The PDK used here is ASAP7 with modified .lib files: the timing, capacitance and power values were changed, while the .lef, .gds and wire RC files are unchanged. All results below are for the modified .lib, and differ from what the original PDK gives.

[config.mk]
export PLATFORM = asap7
export DESIGN_NAME = seg_mux_display_gen
export DESIGN_NICKNAME = d
export VERILOG_FILES = /design/src/rtl/seg_mux_display_gen.sv
export SDC_FILE = /design/constraint.sdc
export NUM_CORES = 1
export LEC_CHECK = 0
export BUFFER_PORTS_ARGS = -buffer_cell BUFx2_ASAP7_75t_R
export CAP_MARGIN = 20
export CORE_MARGIN = 2
export CORE_UTILIZATION = 45
export CORNER = WC
export CTS_CLUSTER_DIAMETER = 50
export CTS_CLUSTER_SIZE = 14
export DETAILED_ROUTE_END_ITERATION = 7
export HOLD_SLACK_MARGIN = 5.0
export PLACE_DENSITY = 0.64
export SLEW_MARGIN = 15
export SYNTH_ARGS = -nofsm -noshare
export SYNTH_HDL_FRONTEND = slang
export SYNTH_SLANG_ARGS = --single-unit
export WC_NLDM_LIB_FILES = /design/modified/asap7sc7p5t_AO_RVT_SS_nldm_211120.lib /design/modified/asap7sc7p5t_INVBUF_RVT_SS_nldm_220122.lib /design/modified/asap7sc7p5t_OA_RVT_SS_nldm_211120.lib /design/modified/asap7sc7p5t_SIMPLE_RVT_SS_nldm_211120.lib /design/modified/asap7sc7p5t_SEQ_RVT_SS_nldm_220123.lib
[constraint.sdc]
# times in ps, capacitances in fF
create_clock -name clk -period 2100 [get_ports clk]
set_input_delay 105 -clock clk [delete_from_list [all_inputs] [get_ports clk]]
set_output_delay 105 -clock clk [all_outputs]
set_load 5 [all_outputs]
[src/rtl/seg_mux_display_gen.sv]
// Multiplexed common-anode 7-segment driver: captures binary two-digit fields,
// converts them to BCD by repeated subtraction, then scans the committed digits.
module seg_mux_display_gen #(
    parameter int NUM_FIELDS  = 2,
    parameter int REFRESH_DIV = 50000,
    parameter int BLINK_DIV   = 250,
    localparam int NUM_DIGITS = 2 * NUM_FIELDS
) (
    input  logic                    clk,
    input  logic                    rst_n,
    input  logic                    load,
    input  logic [7*NUM_FIELDS-1:0] fields,
    output logic                    busy,
    input  logic [NUM_FIELDS-1:0]   blink_mask,
    input  logic [NUM_DIGITS-1:0]   dp_mask,
    input  logic                    lz_blank,
    output logic [6:0]              seg,
    output logic                    dp,
    output logic [NUM_DIGITS-1:0]   an
);

    localparam int IDX_W  = (NUM_FIELDS > 1) ? $clog2(NUM_FIELDS) : 1;
    localparam int PTR_W  = $clog2(NUM_DIGITS);
    localparam int CNT_W  = $clog2(REFRESH_DIV);
    localparam int SLOT_W = (BLINK_DIV > 1) ? $clog2(BLINK_DIV) : 1;

    localparam logic [3:0] CODE_DASH  = 4'hE;
    localparam logic [3:0] CODE_BLANK = 4'hF;

    typedef enum logic [1:0] {
        IDLE,
        CONV,
        COMMIT
    } state_t;

    state_t state;
    state_t state_next;

    logic [NUM_FIELDS-1:0][6:0] snap;
    logic [IDX_W-1:0]           idx;
    logic [6:0]                 rem;
    logic [3:0]                 tens;
    logic [NUM_DIGITS-1:0][3:0] shadow;
    logic [NUM_DIGITS-1:0][3:0] disp;

    logic       capture;
    logic       subtract;
    logic       store;
    logic       commit;
    logic       last_field;
    logic [6:0] cur_val;
    logic [3:0] store_hi;
    logic [3:0] store_lo;

    assign busy       = (state != IDLE);
    assign cur_val    = snap[idx];
    assign last_field = (idx == IDX_W'(NUM_FIELDS - 1));

    always_ff @(posedge clk or negedge rst_n) begin
        if (!rst_n) begin
            state <= IDLE;
        end else begin
            state <= state_next;
        end
    end

    // Out-of-range values are checked first so they never enter the subtract loop.
    always_comb begin
        state_next = state;
        capture    = 1'b0;
        subtract   = 1'b0;
        store      = 1'b0;
        commit     = 1'b0;
        store_hi   = tens;
        store_lo   = rem[3:0];
        case (state)
            IDLE: begin
                if (load) begin
                    capture    = 1'b1;
                    state_next = CONV;
                end
            end
            CONV: begin
                if (cur_val > 7'd99) begin
                    store    = 1'b1;
                    store_hi = CODE_DASH;
                    store_lo = CODE_DASH;
                end else if (rem >= 7'd10) begin
                    subtract = 1'b1;
                end else begin
                    store = 1'b1;
                end
                if (store && last_field) begin
                    state_next = COMMIT;
                end
            end
            COMMIT: begin
                commit     = 1'b1;
                state_next = IDLE;
            end
            default: begin
                state_next = IDLE;
            end
        endcase
    end

    always_ff @(posedge clk or negedge rst_n) begin
        if (!rst_n) begin
            snap   <= '0;
            idx    <= '0;
            rem    <= '0;
            tens   <= '0;
            shadow <= {NUM_DIGITS{CODE_BLANK}};
            disp   <= {NUM_DIGITS{CODE_BLANK}};
        end else begin
            if (capture) begin
                snap <= fields;
                idx  <= '0;
                rem  <= fields[6:0];
                tens <= '0;
            end
            if (subtract) begin
                rem  <= rem - 7'd10;
                tens <= tens + 4'd1;
            end
            if (store) begin
                shadow[{idx, 1'b1}] <= store_hi;
                shadow[{idx, 1'b0}] <= store_lo;
                if (!last_field) begin
                    idx  <= idx + IDX_W'(1);
                    rem  <= snap[idx + IDX_W'(1)];
                    tens <= '0;
                end
            end
            if (commit) begin
                disp <= shadow;
            end
        end
    end

    logic [CNT_W-1:0]      presc;
    logic                  tick;
    logic [PTR_W-1:0]      ptr;
    logic [PTR_W-1:0]      ptr_next;
    logic [SLOT_W-1:0]     slot;
    logic                  slot_wrap;
    logic                  blink_phase;
    logic                  phase_next;
    logic [IDX_W-1:0]      field_sel;
    logic [3:0]            code;
    logic [6:0]            digit_seg;
    logic                  blinked;
    logic [6:0]            seg_next;
    logic                  dp_next;
    logic [NUM_DIGITS-1:0] an_next;

    assign tick       = (presc == CNT_W'(REFRESH_DIV - 1));
    assign ptr_next   = (ptr == PTR_W'(NUM_DIGITS - 1)) ? '0 : ptr + PTR_W'(1);
    assign slot_wrap  = (slot == SLOT_W'(BLINK_DIV - 1));
    assign phase_next = slot_wrap ? ~blink_phase : blink_phase;
    assign field_sel  = IDX_W'(ptr_next >> 1);

    // Everything is computed for the digit about to be selected, using the blink
    // phase that will hold while that digit is lit.
    always_comb begin
        code      = disp[ptr_next];
        digit_seg = 7'h7F;
        case (code)
            4'd0:      digit_seg = 7'b0000001;
            4'd1:      digit_seg = 7'b1001111;
            4'd2:      digit_seg = 7'b0010010;
            4'd3:      digit_seg = 7'b0000110;
            4'd4:      digit_seg = 7'b1001100;
            4'd5:      digit_seg = 7'b0100100;
            4'd6:      digit_seg = 7'b0100000;
            4'd7:      digit_seg = 7'b0001111;
            4'd8:      digit_seg = 7'b0000000;
            4'd9:      digit_seg = 7'b0000100;
            CODE_DASH: digit_seg = 7'b1111110;
            default:   digit_seg = 7'h7F;
        endcase
        if (lz_blank && ptr_next[0] && (code == 4'd0)) begin
            digit_seg = 7'h7F;
        end
        blinked  = phase_next && blink_mask[field_sel];
        seg_next = blinked ? 7'h7F : digit_seg;
        dp_next  = blinked ? 1'b1 : ~dp_mask[ptr_next];
        an_next  = ~(NUM_DIGITS'(1) << ptr_next);
    end

    always_ff @(posedge clk or negedge rst_n) begin
        if (!rst_n) begin
            presc       <= '0;
            ptr         <= PTR_W'(NUM_DIGITS - 1);
            slot        <= '0;
            blink_phase <= 1'b0;
            seg         <= 7'h7F;
            dp          <= 1'b1;
            an          <= '1;
        end else begin
            if (tick) begin
                presc       <= '0;
                ptr         <= ptr_next;
                slot        <= slot_wrap ? '0 : slot + SLOT_W'(1);
                blink_phase <= phase_next;
                seg         <= seg_next;
                dp          <= dp_next;
                an          <= an_next;
            end else begin
                presc <= presc + CNT_W'(1);
            end
        end
    end

endmodule

[asap7_excerpts/config.mk]
# Excerpt of asap7/config.mk
# The design's config.mk overrides what is set with ?=.
export DONT_USE_CELLS          = *x1p*_ASAP7* *xp*_ASAP7*
export DONT_USE_CELLS          += SDF* ICG*
export IO_PLACER_H             ?= M4
export IO_PLACER_V             ?= M5
export MIN_ROUTING_LAYER       ?= M2
export MIN_CLK_ROUTING_LAYER   ?= M4
export MAX_ROUTING_LAYER       ?= M7
[asap7_excerpts/tech.lef]
# Excerpt of asap7/lef/asap7_tech_1x_201209.lef
LAYER M1
  TYPE ROUTING ;
  DIRECTION VERTICAL ;
  PITCH 0.036 ;
  WIDTH 0.018 ;
END M1
LAYER M2
  TYPE ROUTING ;
  DIRECTION HORIZONTAL ;
  WIDTH 0.018 ;
  PITCH 0.045 0.036 ;
END M2
LAYER M3
  TYPE ROUTING ;
  DIRECTION VERTICAL ;
  PITCH 0.036 ;
  WIDTH 0.018 ;
END M3
LAYER M4
  TYPE ROUTING ;
  DIRECTION HORIZONTAL ;
  PITCH 0.048 ;
  WIDTH 0.024 ;
END M4
LAYER M5
  TYPE ROUTING ;
  DIRECTION VERTICAL ;
  PITCH 0.048 ;
  WIDTH 0.024 ;
END M5
LAYER M6
  TYPE ROUTING ;
  DIRECTION HORIZONTAL ;
  PITCH 0.064 ;
  WIDTH 0.032 ;
END M6
LAYER M7
  TYPE ROUTING ;
  DIRECTION VERTICAL ;
  PITCH 0.064 ;
  WIDTH 0.032 ;
  TYPE ROUTING ;
  DIRECTION VERTICAL ;
END M7
# Excerpt of asap7/lef/asap7sc7p5t_28_R_1x_220121a.lef
SITE asap7sc7p5t
  CLASS CORE ;
  SIZE 0.054 BY 0.270 ;
END asap7sc7p5t
[asap7_excerpts/setRC.tcl]
# Excerpt of asap7/setRC.tcl
# kohm/um and fF/um, for estimates until the routed wires are extracted.
set_layer_rc -layer M2 -resistance 4.62311E-02 -capacitance 1.84542E-01
set_layer_rc -layer M3 -resistance 3.63251E-02 -capacitance 1.53955E-01
set_layer_rc -layer M4 -resistance 2.03083E-02 -capacitance 1.89434E-01
set_layer_rc -layer M5 -resistance 1.93005E-02 -capacitance 1.71593E-01
set_layer_rc -layer M6 -resistance 1.18619E-02 -capacitance 1.76146E-01
set_layer_rc -layer M7 -resistance 1.25311E-02 -capacitance 1.47030E-01
set_wire_rc -signal -resistance 3.23151E-02 -capacitance 1.73323E-01
set_wire_rc -clock -resistance 5.13971E-02 -capacitance 1.44549E-01
[asap7_excerpts/modified/cells.lib]
/* Modified .lib (not the original ASAP7 values) */
/* Excerpt of the modified library that the flow read. It holds, for a selection of cell families,
   the type with the most total area after synthesis of run 1. It also covers part of the worst
   setup path after synthesis of run 1. Delay tables are given for some arcs of that path, cut to
   the rows and columns near its slews and loads. Where several tables fit an arc's edges, the
   slowest sets its delay; tables that set no delay on this path are left out. Further tables are
   examples, with their first few index points only. All files have the units and conditions of the
   first. Everything else is left out. */
/* /design/modified/asap7sc7p5t_AO_RVT_SS_nldm_211120.lib (modified) */
library (asap7sc7p5t_AO_RVT_SS_nldm_211120) {
  delay_model : table_lookup;
  capacitive_load_unit (1,ff);
  leakage_power_unit : "1pW";
  time_unit : "1ps";
  voltage_unit : "1V";
  nom_voltage : 0.63;
  lu_table_template (delay_template_7x7_x1) {
    variable_1 : input_net_transition;
    variable_2 : total_output_net_capacitance;
  }
  power_lut_template (power_template_7x7_x1) {
    variable_1 : input_transition_time;
    variable_2 : total_output_net_capacitance;
  }
  cell (AOI21x1_ASAP7_75t_R) {
    area : 0.11664;
    leakage_power () {
      value : 1356.58;
    }
    pin (Y) {
      direction : output;
      function : "(!A1 * !B) + (!A2 * !B)";
      timing () {
        related_pin : "A1";
        timing_sense : negative_unate;
        timing_type : combinational;
        cell_rise (delay_template_7x7_x1) {
          index_1 ("5, 10");
          index_2 ("0.36, 0.72");
          values ( \
            "20.5961, 24.7996", \
            "22.6291, 26.8632" \
          );
        }
      }
      internal_power () {
        related_pin : "B";
        when : "(!A1 * !A2)";
        rise_power (power_template_7x7_x1) {
          index_1 ("5, 10");
          index_2 ("0.36, 0.72, 1.44");
          values ( \
            "0.260848, 0.264042, 0.267149", \
            "0.256352, 0.258046, 0.262443" \
          );
        }
      }
    }
    pin (A1) {
      direction : input;
      capacitance : 1.03974;
    }
    pin (A2) {
      direction : input;
      capacitance : 0.894206;
    }
    pin (B) {
      direction : input;
      capacitance : 1.07701;
    }
  }
}
/* /design/modified/asap7sc7p5t_INVBUF_RVT_SS_nldm_220122.lib (modified) */
library (asap7sc7p5t_INVBUF_RVT_SS_nldm_211120) {
  lu_table_template (delay_template_7x7_x1) {
    variable_1 : input_net_transition;
    variable_2 : total_output_net_capacitance;
  }
  cell (BUFx2_ASAP7_75t_R) {
    area : 0.0729;
    leakage_power () {
      value : 886.373;
    }
    pin (Y) {
      direction : output;
      function : "A";
      timing () {
        related_pin : "A";
        timing_sense : positive_unate;
        timing_type : combinational;
        cell_rise (delay_template_7x7_x1) {
          index_1 ("5, 10");
          index_2 ("1.44, 2.88");
          values ( \
            "31.9733, 38.9133", \
            "34.4585, 41.4295" \
          );
        }
      }
    }
    pin (A) {
      direction : input;
      capacitance : 0.43559;
    }
  }
  cell (INVx1_ASAP7_75t_R) {
    area : 0.04374;
    leakage_power () {
      value : 480.867;
    }
    pin (Y) {
      direction : output;
      function : "!A";
      timing () {
        related_pin : "A";
        timing_sense : negative_unate;
        timing_type : combinational;
        cell_rise (delay_template_7x7_x1) {
          index_1 ("5, 10");
          index_2 ("0.72, 1.44");
          values ( \
            "15.4008, 22.6661", \
            "18.1435, 25.4589" \
          );
        }
      }
    }
    pin (A) {
      direction : input;
      capacitance : 0.555615;
    }
  }
}
/* /design/modified/asap7sc7p5t_OA_RVT_SS_nldm_211120.lib (modified) */
library (asap7sc7p5t_OA_RVT_SS_nldm_211120) {
  lu_table_template (delay_template_7x7_x1) {
    variable_1 : input_net_transition;
    variable_2 : total_output_net_capacitance;
  }
  cell (OAI21x1_ASAP7_75t_R) {
    area : 0.11664;
    leakage_power () {
      value : 954.605;
    }
    pin (Y) {
      direction : output;
      function : "(!A1 * !A2) + (!B)";
      timing () {
        related_pin : "A1";
        timing_sense : negative_unate;
        timing_type : combinational;
        cell_rise (delay_template_7x7_x1) {
          index_1 ("5, 10, 20");
          index_2 ("0.72, 1.44");
          values ( \
            "20.5525, 26.9121", \
            "22.4711, 28.8006", \
            "26.5858, 32.9312" \
          );
        }
      }
    }
    pin (A1) {
      direction : input;
      capacitance : 0.77118;
    }
    pin (A2) {
      direction : input;
      capacitance : 0.655775;
    }
    pin (B) {
      direction : input;
      capacitance : 0.87567;
    }
  }
}
/* /design/modified/asap7sc7p5t_SIMPLE_RVT_SS_nldm_211120.lib (modified) */
library (asap7sc7p5t_SIMPLE_RVT_SS_nldm_211120) {
  lu_table_template (delay_template_7x7_x1) {
    variable_1 : input_net_transition;
    variable_2 : total_output_net_capacitance;
  }
  power_lut_template (power_template_7x7_x1) {
    variable_1 : input_transition_time;
    variable_2 : total_output_net_capacitance;
  }
  cell (AND2x2_ASAP7_75t_R) {
    area : 0.08748;
    pin (Y) {
      direction : output;
      function : "(A * B)";
      timing () {
        related_pin : "B";
        timing_sense : positive_unate;
        timing_type : combinational;
        cell_rise (delay_template_7x7_x1) {
          index_1 ("20, 40");
          index_2 ("1.44, 2.88");
          values ( \
            "67.0393, 78.599", \
            "79.8752, 91.3877" \
          );
        }
      }
    }
    pin (A) {
      direction : input;
      capacitance : 0.438546;
    }
    pin (B) {
      direction : input;
      capacitance : 0.48058;
    }
  }
  cell (AND3x1_ASAP7_75t_R) {
    area : 0.08748;
    leakage_power () {
      value : 708.666;
    }
    pin (Y) {
      direction : output;
      function : "(A * B * C)";
      timing () {
        related_pin : "B";
        timing_sense : positive_unate;
        timing_type : combinational;
        cell_rise (delay_template_7x7_x1) {
          index_1 ("40, 80");
          index_2 ("0.72, 1.44");
          values ( \
            "85.8416, 97.7609", \
            "101.435, 113.858" \
          );
        }
      }
      internal_power () {
        related_pin : "C";
        rise_power (power_template_7x7_x1) {
          index_1 ("5, 10, 20");
          index_2 ("0.72, 1.44");
          values ( \
            "0.0936944, 0.0971761", \
            "0.0914583, 0.0948627", \
            "0.0883436, 0.0915325" \
          );
        }
      }
    }
    pin (A) {
      direction : input;
      capacitance : 0.537695;
    }
    pin (B) {
      direction : input;
      capacitance : 0.50091;
    }
    pin (C) {
      direction : input;
      capacitance : 0.500136;
    }
  }
  cell (AND5x2_ASAP7_75t_R) {
    area : 0.2916;
    pin (Y) {
      direction : output;
      function : "(A * B * C * D * E)";
      timing () {
        related_pin : "E";
        timing_sense : positive_unate;
        timing_type : combinational;
        cell_rise (delay_template_7x7_x1) {
          index_1 ("40, 80");
          index_2 ("5.76, 11.52, 23.04");
          values ( \
            "165.72, 207.843, 285.418", \
            "178.32, 220.701, 298.268" \
          );
        }
      }
    }
    pin (A) {
      direction : input;
      capacitance : 0.912198;
    }
    pin (B) {
      direction : input;
      capacitance : 0.867401;
    }
    pin (C) {
      direction : input;
      capacitance : 0.894069;
    }
    pin (D) {
      direction : input;
      capacitance : 0.864345;
    }
    pin (E) {
      direction : input;
      capacitance : 0.850709;
    }
  }
  cell (MAJx2_ASAP7_75t_R) {
    area : 0.13122;
    leakage_power () {
      value : 2071.8;
    }
    pin (Y) {
      direction : output;
      function : "(A * B) + (A * C) + (B * C)";
      timing () {
        related_pin : "A";
        timing_sense : positive_unate;
        timing_type : combinational;
        cell_rise (delay_template_7x7_x1) {
          index_1 ("5, 10, 20");
          index_2 ("1.44, 2.88");
          values ( \
            "39.0033, 46.2474", \
            "40.8795, 48.1035", \
            "44.812, 52.02" \
          );
        }
      }
    }
    pin (A) {
      direction : input;
      capacitance : 0.411351;
    }
    pin (B) {
      direction : input;
      capacitance : 0.77421;
    }
    pin (C) {
      direction : input;
      capacitance : 0.65314;
    }
  }
  cell (NAND2x1_ASAP7_75t_R) {
    area : 0.08748;
    leakage_power () {
      value : 713.93;
    }
    pin (Y) {
      direction : output;
      function : "(!A) + (!B)";
    }
    pin (A) {
      direction : input;
      capacitance : 0.619682;
    }
    pin (B) {
      direction : input;
      capacitance : 0.619377;
    }
  }
  cell (NAND3x1_ASAP7_75t_R) {
    area : 0.16038;
    pin (Y) {
      direction : output;
      function : "(!A) + (!B) + (!C)";
      timing () {
        related_pin : "A";
        timing_sense : negative_unate;
        timing_type : combinational;
        cell_fall (delay_template_7x7_x1) {
          index_1 ("40, 80");
          index_2 ("0.72, 1.44");
          values ( \
            "22.9074, 28.9632", \
            "28.3889, 36.8041" \
          );
        }
      }
    }
    pin (A) {
      direction : input;
      capacitance : 0.807551;
    }
    pin (B) {
      direction : input;
      capacitance : 0.784644;
    }
    pin (C) {
      direction : input;
      capacitance : 0.749918;
    }
  }
  cell (NOR2x1_ASAP7_75t_R) {
    area : 0.08748;
    leakage_power () {
      value : 784.467;
    }
    pin (Y) {
      direction : output;
      function : "(!A * !B)";
      timing () {
        related_pin : "A";
        timing_sense : negative_unate;
        timing_type : combinational;
        cell_rise (delay_template_7x7_x1) {
          index_1 ("5, 10");
          index_2 ("0.72, 1.44, 2.88");
          values ( \
            "23.5665, 31.4252, 46.971", \
            "26.3248, 34.2418, 49.8515" \
          );
        }
      }
    }
    pin (A) {
      direction : input;
      capacitance : 0.648741;
    }
    pin (B) {
      direction : input;
      capacitance : 0.659401;
    }
  }
  cell (OR4x1_ASAP7_75t_R) {
    area : 0.10206;
    leakage_power () {
      value : 547.464;
    }
    pin (Y) {
      direction : output;
      function : "(A) + (B) + (C) + (D)";
    }
    pin (A) {
      direction : input;
      capacitance : 0.47089;
    }
    pin (B) {
      direction : input;
      capacitance : 0.433398;
    }
    pin (C) {
      direction : input;
      capacitance : 0.429975;
    }
    pin (D) {
      direction : input;
      capacitance : 0.446204;
    }
  }
  cell (OR5x1_ASAP7_75t_R) {
    area : 0.11664;
    pin (Y) {
      direction : output;
      function : "(A) + (B) + (C) + (D) + (E)";
      timing () {
        related_pin : "E";
        timing_sense : positive_unate;
        timing_type : combinational;
        cell_fall (delay_template_7x7_x1) {
          index_1 ("40, 80");
          index_2 ("1.44, 2.88");
          values ( \
            "96.4554, 109.342", \
            "102.377, 115.21" \
          );
        }
      }
    }
    pin (A) {
      direction : input;
      capacitance : 0.410599;
    }
    pin (B) {
      direction : input;
      capacitance : 0.369528;
    }
    pin (C) {
      direction : input;
      capacitance : 0.368215;
    }
    pin (D) {
      direction : input;
      capacitance : 0.369303;
    }
    pin (E) {
      direction : input;
      capacitance : 0.400919;
    }
  }
  cell (TIEHIx1_ASAP7_75t_R) {
    area : 0.04374;
    leakage_power () {
      value : 0.86896;
    }
    pin (H) {
      direction : output;
      function : "1";
    }
  }
  cell (XOR2x2_ASAP7_75t_R) {
    area : 0.16038;
    leakage_power () {
      value : 1711.6;
    }
    pin (Y) {
      direction : output;
      function : "(A * !B) + (!A * B)";
      timing () {
        related_pin : "B";
        timing_sense : negative_unate;
        timing_type : combinational;
        when : "A";
        cell_rise (delay_template_7x7_x1) {
          index_1 ("40, 80");
          index_2 ("1.44, 2.88");
          values ( \
            "111.476, 122.574", \
            "129.899, 140.969" \
          );
        }
      }
    }
    pin (A) {
      direction : input;
      capacitance : 0.677804;
    }
    pin (B) {
      direction : input;
      capacitance : 0.720925;
    }
  }
}
/* /design/modified/asap7sc7p5t_SEQ_RVT_SS_nldm_220123.lib (modified) */
library (asap7sc7p5t_SEQ_RVT_SS_nldm_220123) {
  lu_table_template (delay_template_7x7) {
    variable_1 : input_net_transition;
    variable_2 : total_output_net_capacitance;
  }
  power_lut_template (passive_power_template_7x1) {
    variable_1 : input_transition_time;
  }
  cell (DFFASRHQNx1_ASAP7_75t_R) {
    area : 0.37908;
    leakage_power () {
      value : 1761.93;
    }
    pin (QN) {
      direction : output;
      function : "IQN";
      timing () {
        related_pin : "CLK";
        timing_sense : non_unate;
        timing_type : rising_edge;
        cell_rise (delay_template_7x7) {
          index_1 ("5, 10");
          index_2 ("1.44, 2.88");
          values ( \
            "122.807, 142.626", \
            "125.536, 145.349" \
          );
        }
      }
    }
    pin (CLK) {
      direction : input;
      capacitance : 0.360205;
      internal_power () {
        when : "(!D * !RESETN * !SETN * !QN)";
        rise_power (passive_power_template_7x1) {
          index_1 ("5, 10, 20");
          values ( \
            "0.367224, 0.364504, 0.360196" \
          );
        }
      }
    }
    pin (D) {
      direction : input;
      capacitance : 0.438083;
    }
    pin (RESETN) {
      direction : input;
      capacitance : 0.584341;
    }
    pin (SETN) {
      direction : input;
      capacitance : 0.85192;
    }
    ff (IQN,IQNN) {
      clear : "!SETN";
      clocked_on : "CLK";
      next_state : "!D";
      preset : "!RESETN";
    }
  }
}
(results with the modified .lib)
# The excerpt's cells in the synthesized netlist of run 1
# cell count total_area_um2
set synth_cells_by_type {}
lappend synth_cells_by_type {DFFASRHQNx1 97 36.771}
lappend synth_cells_by_type {AOI21x1 34 3.966}
lappend synth_cells_by_type {AND3x1 41 3.587}
lappend synth_cells_by_type {XOR2x2 15 2.406}
lappend synth_cells_by_type {NAND2x1 26 2.274}
lappend synth_cells_by_type {OAI21x1 17 1.983}
lappend synth_cells_by_type {INVx1 40 1.750}
lappend synth_cells_by_type {BUFx2 22 1.604}
lappend synth_cells_by_type {NOR2x1 17 1.487}
lappend synth_cells_by_type {AND2x2 16 1.400}
lappend synth_cells_by_type {OR4x1 13 1.327}
lappend synth_cells_by_type {NAND3x1 5 0.802}
lappend synth_cells_by_type {OR5x1 3 0.350}
lappend synth_cells_by_type {AND5x2 1 0.292}
lappend synth_cells_by_type {MAJx2 1 0.131}
lappend synth_cells_by_type {TIEHIx1 1 0.044}
lappend synth_cells_by_type {{types not in the excerpt (20)} 112 12.320}
lappend synth_cells_by_type {{all cells} 461 72.492}

# Slew, load and delay along the worst setup path after synthesis of run 1
# No wires, ideal clock.
dict set report synth_launch {
  kind {reg2reg}
  launch_clock_arrival_ps 0.0
}
# cell arc edge_in_out input_transition_ps load_cap_fF arc_delay_ps t_out_ps
set synth_path_arcs {}
lappend synth_path_arcs {DFFASRHQNx1 CLK->QN rise->rise 0.0 2.33 132.3 132.3}
lappend synth_path_arcs {AND3x1 B->Y rise->rise 79.8 0.85 103.6 235.9}
lappend synth_path_arcs {AND5x2 E->Y rise->rise 48.2 2.48 144.3 380.2}
lappend synth_path_arcs {NAND3x1 A->Y rise->fall 69.4 1.27 32.9 413.1}
lappend synth_path_arcs {OR5x1 E->Y fall->fall 40.5 2.88 109.4 522.5}
lappend synth_path_arcs {XOR2x2 B->Y fall->rise 57.3 0.48 112.1 634.5}
lappend synth_path_arcs {AND2x2 B->Y rise->rise 27.6 0.44 63.9 698.4}
dict set report synth_path_end {
  arrival_ps 698.4
  t_required_ps 2045.1
  slack_ps 1346.7
}

(results with the modified .lib)
==> flow_summary.ini, run 1 <==
[synthesis]
syn_inst = 461
syn_area_per_cell_um2 = 0.157
synth-simple-area-share_pct = 21.0
ys_ff_latch = 97
synthFlopType = DFFASRHQNx1
yosys-top-cells-area = DFFASRHQNx1, AOI21x1, AND3x1
ys_seq_area_share_pct = 50.7
synthesis.area_um2 = 72.5
synth_xor_area_share_pct = 4.87
yosysTopAreaCellShare_pct = 50.7
yosysWarnings = 1
ys_types = 36
synth-compound-area-share_pct = 17.7
synth-adder-area-share_pct = 0.181
synth-async-reset-ratio_pct = 100
synth_top_area_cell = DFFASRHQNx1
synth_comb_area_leader = simple AND/OR/NAND/NOR gates

[clock_tree]
clock_latency_ps = 126
cts_max_path_buffers = 2
cts_root_buf = BUFx4
htreeDepth = 3
postCtsSetupBuffers = 0
numCtsBuffers = 9
cts_sinks = 97
clkTransAtPathRegs_ps = 51
cts_resized = 0
cts_tree = built

[timing]
fmax_ghz = 1.14
grt_setup_unrepaired = false
slew_viol_final = 0
tightest_slew_ps = 258
layout_setup_ws_ps = 1224
skew_ps = 9.31
post-route-min-period_ps = 876
hold_viol = 0
slew_headroom_pct = 19.4
final-setup-viol-count = 0
final.setup.tns_ps = 0
fin_crit_sh_pct = 41.7

[floorplan]
initial_core_util_pct = 46.2
core_area_um2 = 157
die_x_um = 16.7
ioPinCount = 37
row_count = 46
die_h_um = 16.7
die_area_um2 = 279

[layout]
final_cells = 683
n_fill_cell = 802
areaGrowthSynthToFinish_pct = 13.7
nets = 610
drive_gt1_share_pct = 24.4
antennaDiodeCount = 0

[drt]
drtAntennaViolNets = 0
drc = 0
wl_um = 1250
post_drt_via_cell_ratio = 6.67
num_vias = 4559
firstDrtPassIters = 3
wl_per_cell_um = 1.83
first_iter_violations = 194

[setup_path]
required_ps = 2192
rr_worst_depth = 6
r2r-end = tens[1]
cp_max_fo = 16
critical_path_class = reg -> reg
crit_path_end_kind = register
arrival_ps = 968
worst_setup_path_start_kind = register
r2r_slack_ps = 1224
r2r_start = idx

[placed_design]
place.gp.congestion = 0.531
place_ws_ps = 1238
dp.cells = 664
io_buffers = 36
hpwl_um = 912

[grt]
track_usage_pct = 5.54
gr-total-overflow = 0
grt_max_degree = 58
grt_pass1_wl_um = 2060
first_global_vias = 4104

[status]
outcome = complete, no violations

[power]
peakVddDrop_mv = 0.637
p_per_area_nw_per_um2 = 2420
p_leak_nw = 398

[job]
drv_cap = 0

[worst_hold_path]
hp-class = in -> async
[metal layers]
metal / vias to the layer above / GRT usage [%] / wire length, um
M2: 2604 / 13.3 / 522
M6: 0 / 0 / 0
M7: - / 0 / 0
M3: 206 / 10.4 / 599
M4: 20 / 1.63 / 98
M1: 1729 / - / -
M5: 0 / 1.78 / 26
[sequential cells by signal (all words and copies together), names as in the netlist]
signal,count
disp,16
presc,16
shadow,16
snap,12
slot,8
rem,7
seg,7
an,4
tens,4
ptr,2
state,2
blink_phase,1
dp,1
idx,1
[synth_stat cells, types with 3 or more instances]
| cell | n |
|---|---|
| INVx1 | 40 |
| DFFASRHQNx1 | 97 |
| OA21x2 | 6 |
| XNOR2x2 | 7 |
| AOI21x1 | 34 |
| BUFx2 | 22 |
| OAI22x1 | 4 |
| OR2x2 | 15 |
| AND4x1 | 5 |
| OR3x1 | 13 |
| NAND2x1 | 26 |
| AO21x1 | 24 |
| XOR2x2 | 15 |
| AOI22x1 | 8 |
| AND3x1 | 41 |
| OR4x1 | 13 |
| OAI21x1 | 17 |
| OR5x1 | 3 |
| OA211x2 | 16 |
| AND2x2 | 16 |
| BUFx3 | 4 |
| NOR2x1 | 17 |
| NAND3x1 | 5 |
[final cells by class]
type                            instances  area, um2  area share [%]
Clock buffer                           13       1.50            1.82
Clock inverter                          3      0.233           0.283
Inverter                               41       1.82            2.21
Multi-Input combinational cell        295       31.8            38.5
Sequential cell                        97       36.8            44.6
Tap cell                               92       2.68            3.25
Tie cell                               97       4.24            5.15
Timing Repair Buffer                   45       3.41            4.14
[kinds of logic after synthesis]
logic type,Yosys count
simple gates,159
xor+xnor,22
buf+inv,68
compound gates,113
other cells,1
flops,97
fa+ha+maj,1
[stage by stage]
stage / hold slack, ps / total power, mW / utilization, % / instance area (um2)
4_1_cts: 8.31 / 0.200 / 52.4 / 82.3
6_report: 13.8 / 0.200 / 52.5 / 82.4
3_3_place_gp: 119 / 0.175 / 51.3 / 80.5
3_5_place_dp: 123 / 0.176 / 51.3 / 80.5
2_1_floorplan: 42.0 / 0.169 / - / 76.7
5_1_grt: 5.17 / 0.206 / 52.5 / 82.4
[cell usage in the layout, fill, tap and decap left out, types with 5 or more instances in the layout]
cell type / instances
AND2x2: 16
AND3x1: 41
AND4x1: 5
AO21x1: 24
AOI21x1: 34
AOI22x1: 8
BUFx2: 40
BUFx3: 6
BUFx4: 9
DFFASRHQNx1: 97
INVx1: 39
NAND2x1: 26
NAND3x1: 5
NOR2x1: 17
OA211x2: 16
OA21x2: 6
OAI21x1: 17
OR2x2: 15
OR3x1: 13
OR4x1: 13
TIEHIx1: 97
XNOR2x2: 7
XOR2x2: 15
[report_power, final]
group / internal [mW] / leakage [nW] / switching [mW]
registers: 0.0959 / 99.4 / 0.0111
logic: 0.0361 / 284 / 0.0305
clock network: 0.0135 / 14.5 / 0.0125
[worst max-delay path, stage by stage (launching register included)]
cell	delay [ps]
DFFASRHQNx1	182
NOR3x1	80
AO32x1	151
OR2x2	78
NAND3x1	136
AND4x1	156
AO21x1	56
[how the worst max path moves through the flow]
| stage | from | endpoint | slack (ps) | cells past startpoint |
|---|---|---|---|---|
| 6_report | idx | tens[1] | 1224 | 6 |
| 3_5_place_dp | idx | tens[3] | 1238 | 6 |
| 2_1_floorplan | presc[10] | slot[4] | 1347 | 6 |
| 3_3_place_gp | idx | tens[3] | 1258 | 6 |
| 5_1_grt | idx | tens[1] | 1200 | 6 |
| 4_1_cts | idx | tens[1] | 1235 | 6 |
[timing repair]
item | in CTS | in global routing
setup endpoints to repair | 0 | 0
hold buffers | 1 | 2
endpoints found under the hold margin | 21 | 2
No activity file was read; power rests on OpenSTA's default activity.
==> run 2: changes to the inputs <==
PLACE_DENSITY = 0.67   (was 0.64)
clock period = 750 ps   (was 2100 ps; I/O delays follow)
(results with the modified .lib)
==> run 2 against run 1 <==
Compared with the run above:
- cell area increased by 4.7%
- largest cell class unchanged
- worst setup slack got worse by 1200 ps
- register-to-register slack got worse by 1200 ps
- critical path depth increased by 2
- combinational power increased to 3.0 times the previous value
- critical path type unchanged
- hold slack improved by 3.6 ps
- non-clock buffer count increased by 47
- utilization increased by 2.4 points
- clock skew decreased by 0.46 ps
- largest power group unchanged
- flip-flop and latch count unchanged
- routed wire length decreased by 0.88%
==> flow_summary.ini, run 2 (synthesis gave the netlist of run 1 again) <==
[status]
outcome = complete, no violations

[grt]
grt_max_degree = 57
first_global_vias = 4302
gr-total-overflow = 0
grt_pass1_wl_um = 2120
track_usage_pct = 5.64

[timing]
slew_viol_final = 0
grt_setup_unrepaired = true
fmax_ghz = 1.36
layout_setup_ws_ps = 13.9
tightest_slew_ps = 174
post-route-min-period_ps = 736
fin_crit_sh_pct = 98.1
skew_ps = 8.85
final.setup.tns_ps = 0
slew_headroom_pct = 45.5
hold_viol = 0
final-setup-viol-count = 0

[drt]
wl_m4_um = 91
wl_per_cell_um = 1.69
num_vias = 4618
drtAntennaViolNets = 0
m3_length_um = 626
drc = 0
post_drt_via_cell_ratio = 6.33
firstDrtPassIters = 4
first_iter_violations = 157
wl_um = 1240
m2_length_um = 495

[layout]
mostFrequentLayoutCells = DFFASRHQNx1, TIEHIx1, BUFx2
post-route-util_pct = 55.0
nets = 657
top_regs = disp: 16 flops, presc: 16 flops, shadow: 16 flops
drive_gt1_share_pct = 30.1
antennaDiodeCount = 0
areaGrowthSynthToFinish_pct = 19.0
final_cells = 730

[clock_tree]
clock_latency_ps = 125
numCtsBuffers = 9
cts_max_path_buffers = 2
cts_root_buf = BUFx4
clkTransAtPathRegs_ps = 50
cts_tree = built
cts_sinks = 97
htreeDepth = 3

[placed_design]
dp.cells = 684
place_ws_ps = 11.1
hpwl_um = 937
place.gp.congestion = 0.530
io_buffers = 36

[setup_path]
cp_max_fo = 4
max_stage_delay_ps = 149
critical_path_class = reg -> reg
r2r_slack_ps = 14
crit_path_end_kind = register
cp_slowest_cell = DFFASRHQNx1
worst_setup_path_start_kind = register
crit_family = simple AND/OR/NAND/NOR gates
required_ps = 836
worst-path-buf-inv = 2
crit_chain = BUFx3 > BUFx3 > OR3x1 > OR4x1 > OR3x1 > OR3x1 > XOR2x2 > AND2x2
path_common_cell = OR3x1
arrival_ps = 822

[floorplan]
ioPinCount = 37
die_area_um2 = 279
core_area_um2 = 157
die_x_um = 16.7
row_count = 46
die_h_um = 16.7
initial_core_util_pct = 46.2

[power]
p_total_uw = 560
peakVddDrop_mv = 1.92
p_per_area_nw_per_um2 = 6490
p_leak_nw = 431

[worst_hold_path]
hp-class = in -> reg

[job]
drv_cap = 0
run 2: stage by stage:
stage | hold WS, ps | area [um2]
final | 17.4 | 86.3
after floorplan | -25.5 | 76.7
after global placement | 74.1 | 82.3
after CTS | 5.91 | 85.8
after global routing | 10.2 | 86.3
after detailed placement | 74.1 | 82.3
run 2: repair_timing:
action / CTS / global route
setup buffers: 0 / 1
hold buffers: 27 / 2
hold endpoints to repair: 72 / 2
endpoints found under the setup margin: 0 / 11
run 2: metal layers:
| metal | track usage, % | vias up | part of all wire (%) |
|---|---|---|---|
| M7 | 0 | - | 0 |
| M3 | 11.4 | 171 | 51 |
| M2 | 12.9 | 2606 | 40 |
| M6 | 0 | 0 | 0 |
| M4 | 1.63 | 19 | 7.4 |
| M1 | - | 1822 | - |
| M5 | 1.54 | 0 | 1.8 |
run 2: report_power, final:
part	total, mW	internal (mW)	leakage (nW)	switching, mW
logic	0.199	0.110	320	0.0890
clock network	0.0645	0.0315	11.5	0.0329
registers	0.296	0.268	99.4	0.0281
run 2: area by class of cell:
type | count | area [um2]
clock inverters | 3 | 0.190
multi-input cells | 295 | 31.9
clock buffers | 13 | 1.31
inverters | 41 | 1.84
flip-flops and latches | 97 | 36.8
repair buffers | 92 | 7.33
well taps | 92 | 2.68
fillers | 805 | 70.7
tie cells | 97 | 4.24
run 2: path summary, 6_finish.rpt:
check                               start        end  cells after the start
worst max-delay path             presc[7]  presc[14]                      8
worst min-delay path            fields[5]    snap[5]                      5
worst max register to register   presc[7]  presc[14]                      8
worst min register to register    snap[5]    snap[5]                      1
max in group asynchronous           rst_n   disp[14]                      5
min in group asynchronous           rst_n   presc[5]                      5
run 2: tightest hold or removal path: stages:
cell and delay [ps]:
BUFx2 30, BUFx2 35, BUFx2 36, NAND2x1 27
OAI21x1 21
==> run 3: changes to the inputs <==
RECOVER_POWER = 100   (was default)
(results with the modified .lib)
==> run 3 against run 2 <==
Compared with the run above:
- the run now ends with slew limit unresolved
- flip-flop and latch count did not move
- critical path depth did not move
- first-iteration DRC count fell by 24%
- die area did not move
- clock power barely moved
- worst setup slack improved by 0.33 ps
- fmax barely moved
- cell area fell by 0.49%
- sequential power barely moved
- count of clock-buffer cells in the layout did not move
- sequential share of layout area rose by 0.21 points
- critical path type unchanged
- largest cell class unchanged
- highest routed layer unchanged
==> flow_summary.ini, run 3 (synthesis gave the netlist of run 1 again) <==
[setup_path]
crit_path_end_kind = register
max_stage_delay_ps = 149
cp_max_fo = 4
critical_path_class = reg -> reg
crit_chain = BUFx3 > BUFx3 > OR3x1 > OR4x1 > OR3x1 > OR3x1 > XOR2x2 > AND2x2
arrival_ps = 822
path_common_cell = OR3x1
required_ps = 836
cp_slowest_cell = DFFASRHQNx1
worst_setup_path_start_kind = register

[clock_tree]
cts_tree = built
clock_latency_ps = 126
cts_root_buf = BUFx4
numCtsBuffers = 9
htreeDepth = 3
cts_max_path_buffers = 2
cts_sinks = 97
clkTransAtPathRegs_ps = 48

[timing]
skew_ps = 9.41
layout_setup_ws_ps = 14.2
final-setup-viol-count = 0
final.setup.tns_ps = 0
post-route-min-period_ps = 736
fin_crit_sh_pct = 98.1
tightest_slew_ps = 493
slew_viol_final = 99
holdWs_ps = 16.4
grt_setup_unrepaired = true
hold_viol = 0
fmax_ghz = 1.36
slew_headroom_pct = -53.9

[placed_design]
hpwl_um = 937
placement.cell_area_um2 = 82.3
io_buffers = 36
place.gp.congestion = 0.530
place_ws_ps = 11.1

[power]
peakVddDrop_mv = 1.92
p_total_uw = 560
p_per_area_nw_per_um2 = 6520
p_leak_nw = 426

[drt]
wl_per_cell_um = 1.70
num_vias = 4636
drc = 0
firstDrtPassIters = 4
drtAntennaViolNets = 0
wl_um = 1240
post_drt_via_cell_ratio = 6.35
first_iter_violations = 120

[layout]
fin_area_um2 = 85.8
drive_gt1_share_pct = 29.9
nets = 657
areaGrowthSynthToFinish_pct = 18.4
antennaDiodeCount = 0
top_regs = disp: 16 flops, presc: 16 flops, shadow: 16 flops
mostFrequentLayoutCells = DFFASRHQNx1, TIEHIx1, BUFx2

[floorplan]
initial_core_util_pct = 46.2
die_h_um = 16.7
core_area_um2 = 157
die_x_um = 16.7
ioPinCount = 37
row_count = 46
die_area_um2 = 279

[grt]
grt_pass1_wl_um = 2120
first_global_vias = 4302
grt_max_degree = 57
track_usage_pct = 5.64
gr-total-overflow = 0

[status]
violations = slew limit
outcome = finished, violations left

[worst_hold_path]
hp-class = in -> reg

[job]
drv_cap = 0
run 3: changes by cell type in the layout (fill, tap and decap cells not counted):
cell     previous run  this run
NAND3x2             2         1
NAND3x1             4         5
BUFx8               2         1
BUFx4               9        10
BUFx2              66        75
BUFx5               1         0
BUFx3              25        18
BUFx6f              1         0
run 3: timing repair:
| item | in CTS | in global routing |
|---|---|---|
| setup buffers | 0 | 1 |
| endpoints found under the setup margin | 0 | 11 |
| hold buffers | 27 | 2 |
| endpoints found under the hold margin | 72 | 2 |
run 3: final cells by class:
class / instances / area [um2]
clock buffer: 13 / 1.31
clock inverter: 3 / 0.190
fill: 815 / 71.1
inverter: 41 / 1.84
multi-input combinational: 295 / 31.8
sequential: 97 / 36.8
tap: 92 / 2.68
tie: 97 / 4.24
timing repair buffer: 92 / 7.04
run 3: per-layer routing:
metal	part of all wire (%)	wire, um	track usage (%)	up-vias
M1	-	-	-	1823
M2	40	491	12.9	2623
M3	51	640	11.4	171
M4	7.2	90	1.63	19
M5	1.6	20	1.54	0
M6	0	0	0	0
M7	0	0	0	-
run 3: final timing paths:
kind	start	to	slack, ps	depth (start not counted)
max	presc[7]	presc[14]	14	8
min in group asynchronous	rst_n	slot[6]	100	5
max reg2reg	presc[7]	presc[14]	14	8
min reg2reg	snap[5]	snap[5]	119	1
max in group asynchronous	rst_n	disp[0]	352	5
min	blink_mask[1]	dp	16	4
run 3: critical path: cells and delay by family (launching register included):
kind                   cells  cell delay, ps
flip-flops                 1             149
AND/OR/NAND/NOR            5             353
XOR/XNOR                   1             106
buffers and inverters      2              91
run 3: power breakdown:
part           switching [mW]  total, mW  internal, mW  leakage, nW
registers              0.0281      0.297         0.269         99.4
clock network          0.0332     0.0647        0.0315         11.5
logic                  0.0890      0.199         0.109          315
run 3: through the flow:
step           cells  utilization (%)
3_5_place_dp     684             52.4
3_3_place_gp     684             52.4
6_report         730             54.7
5_1_grt          730             54.7
4_1_cts          727             54.7
2_1_floorplan    557                -
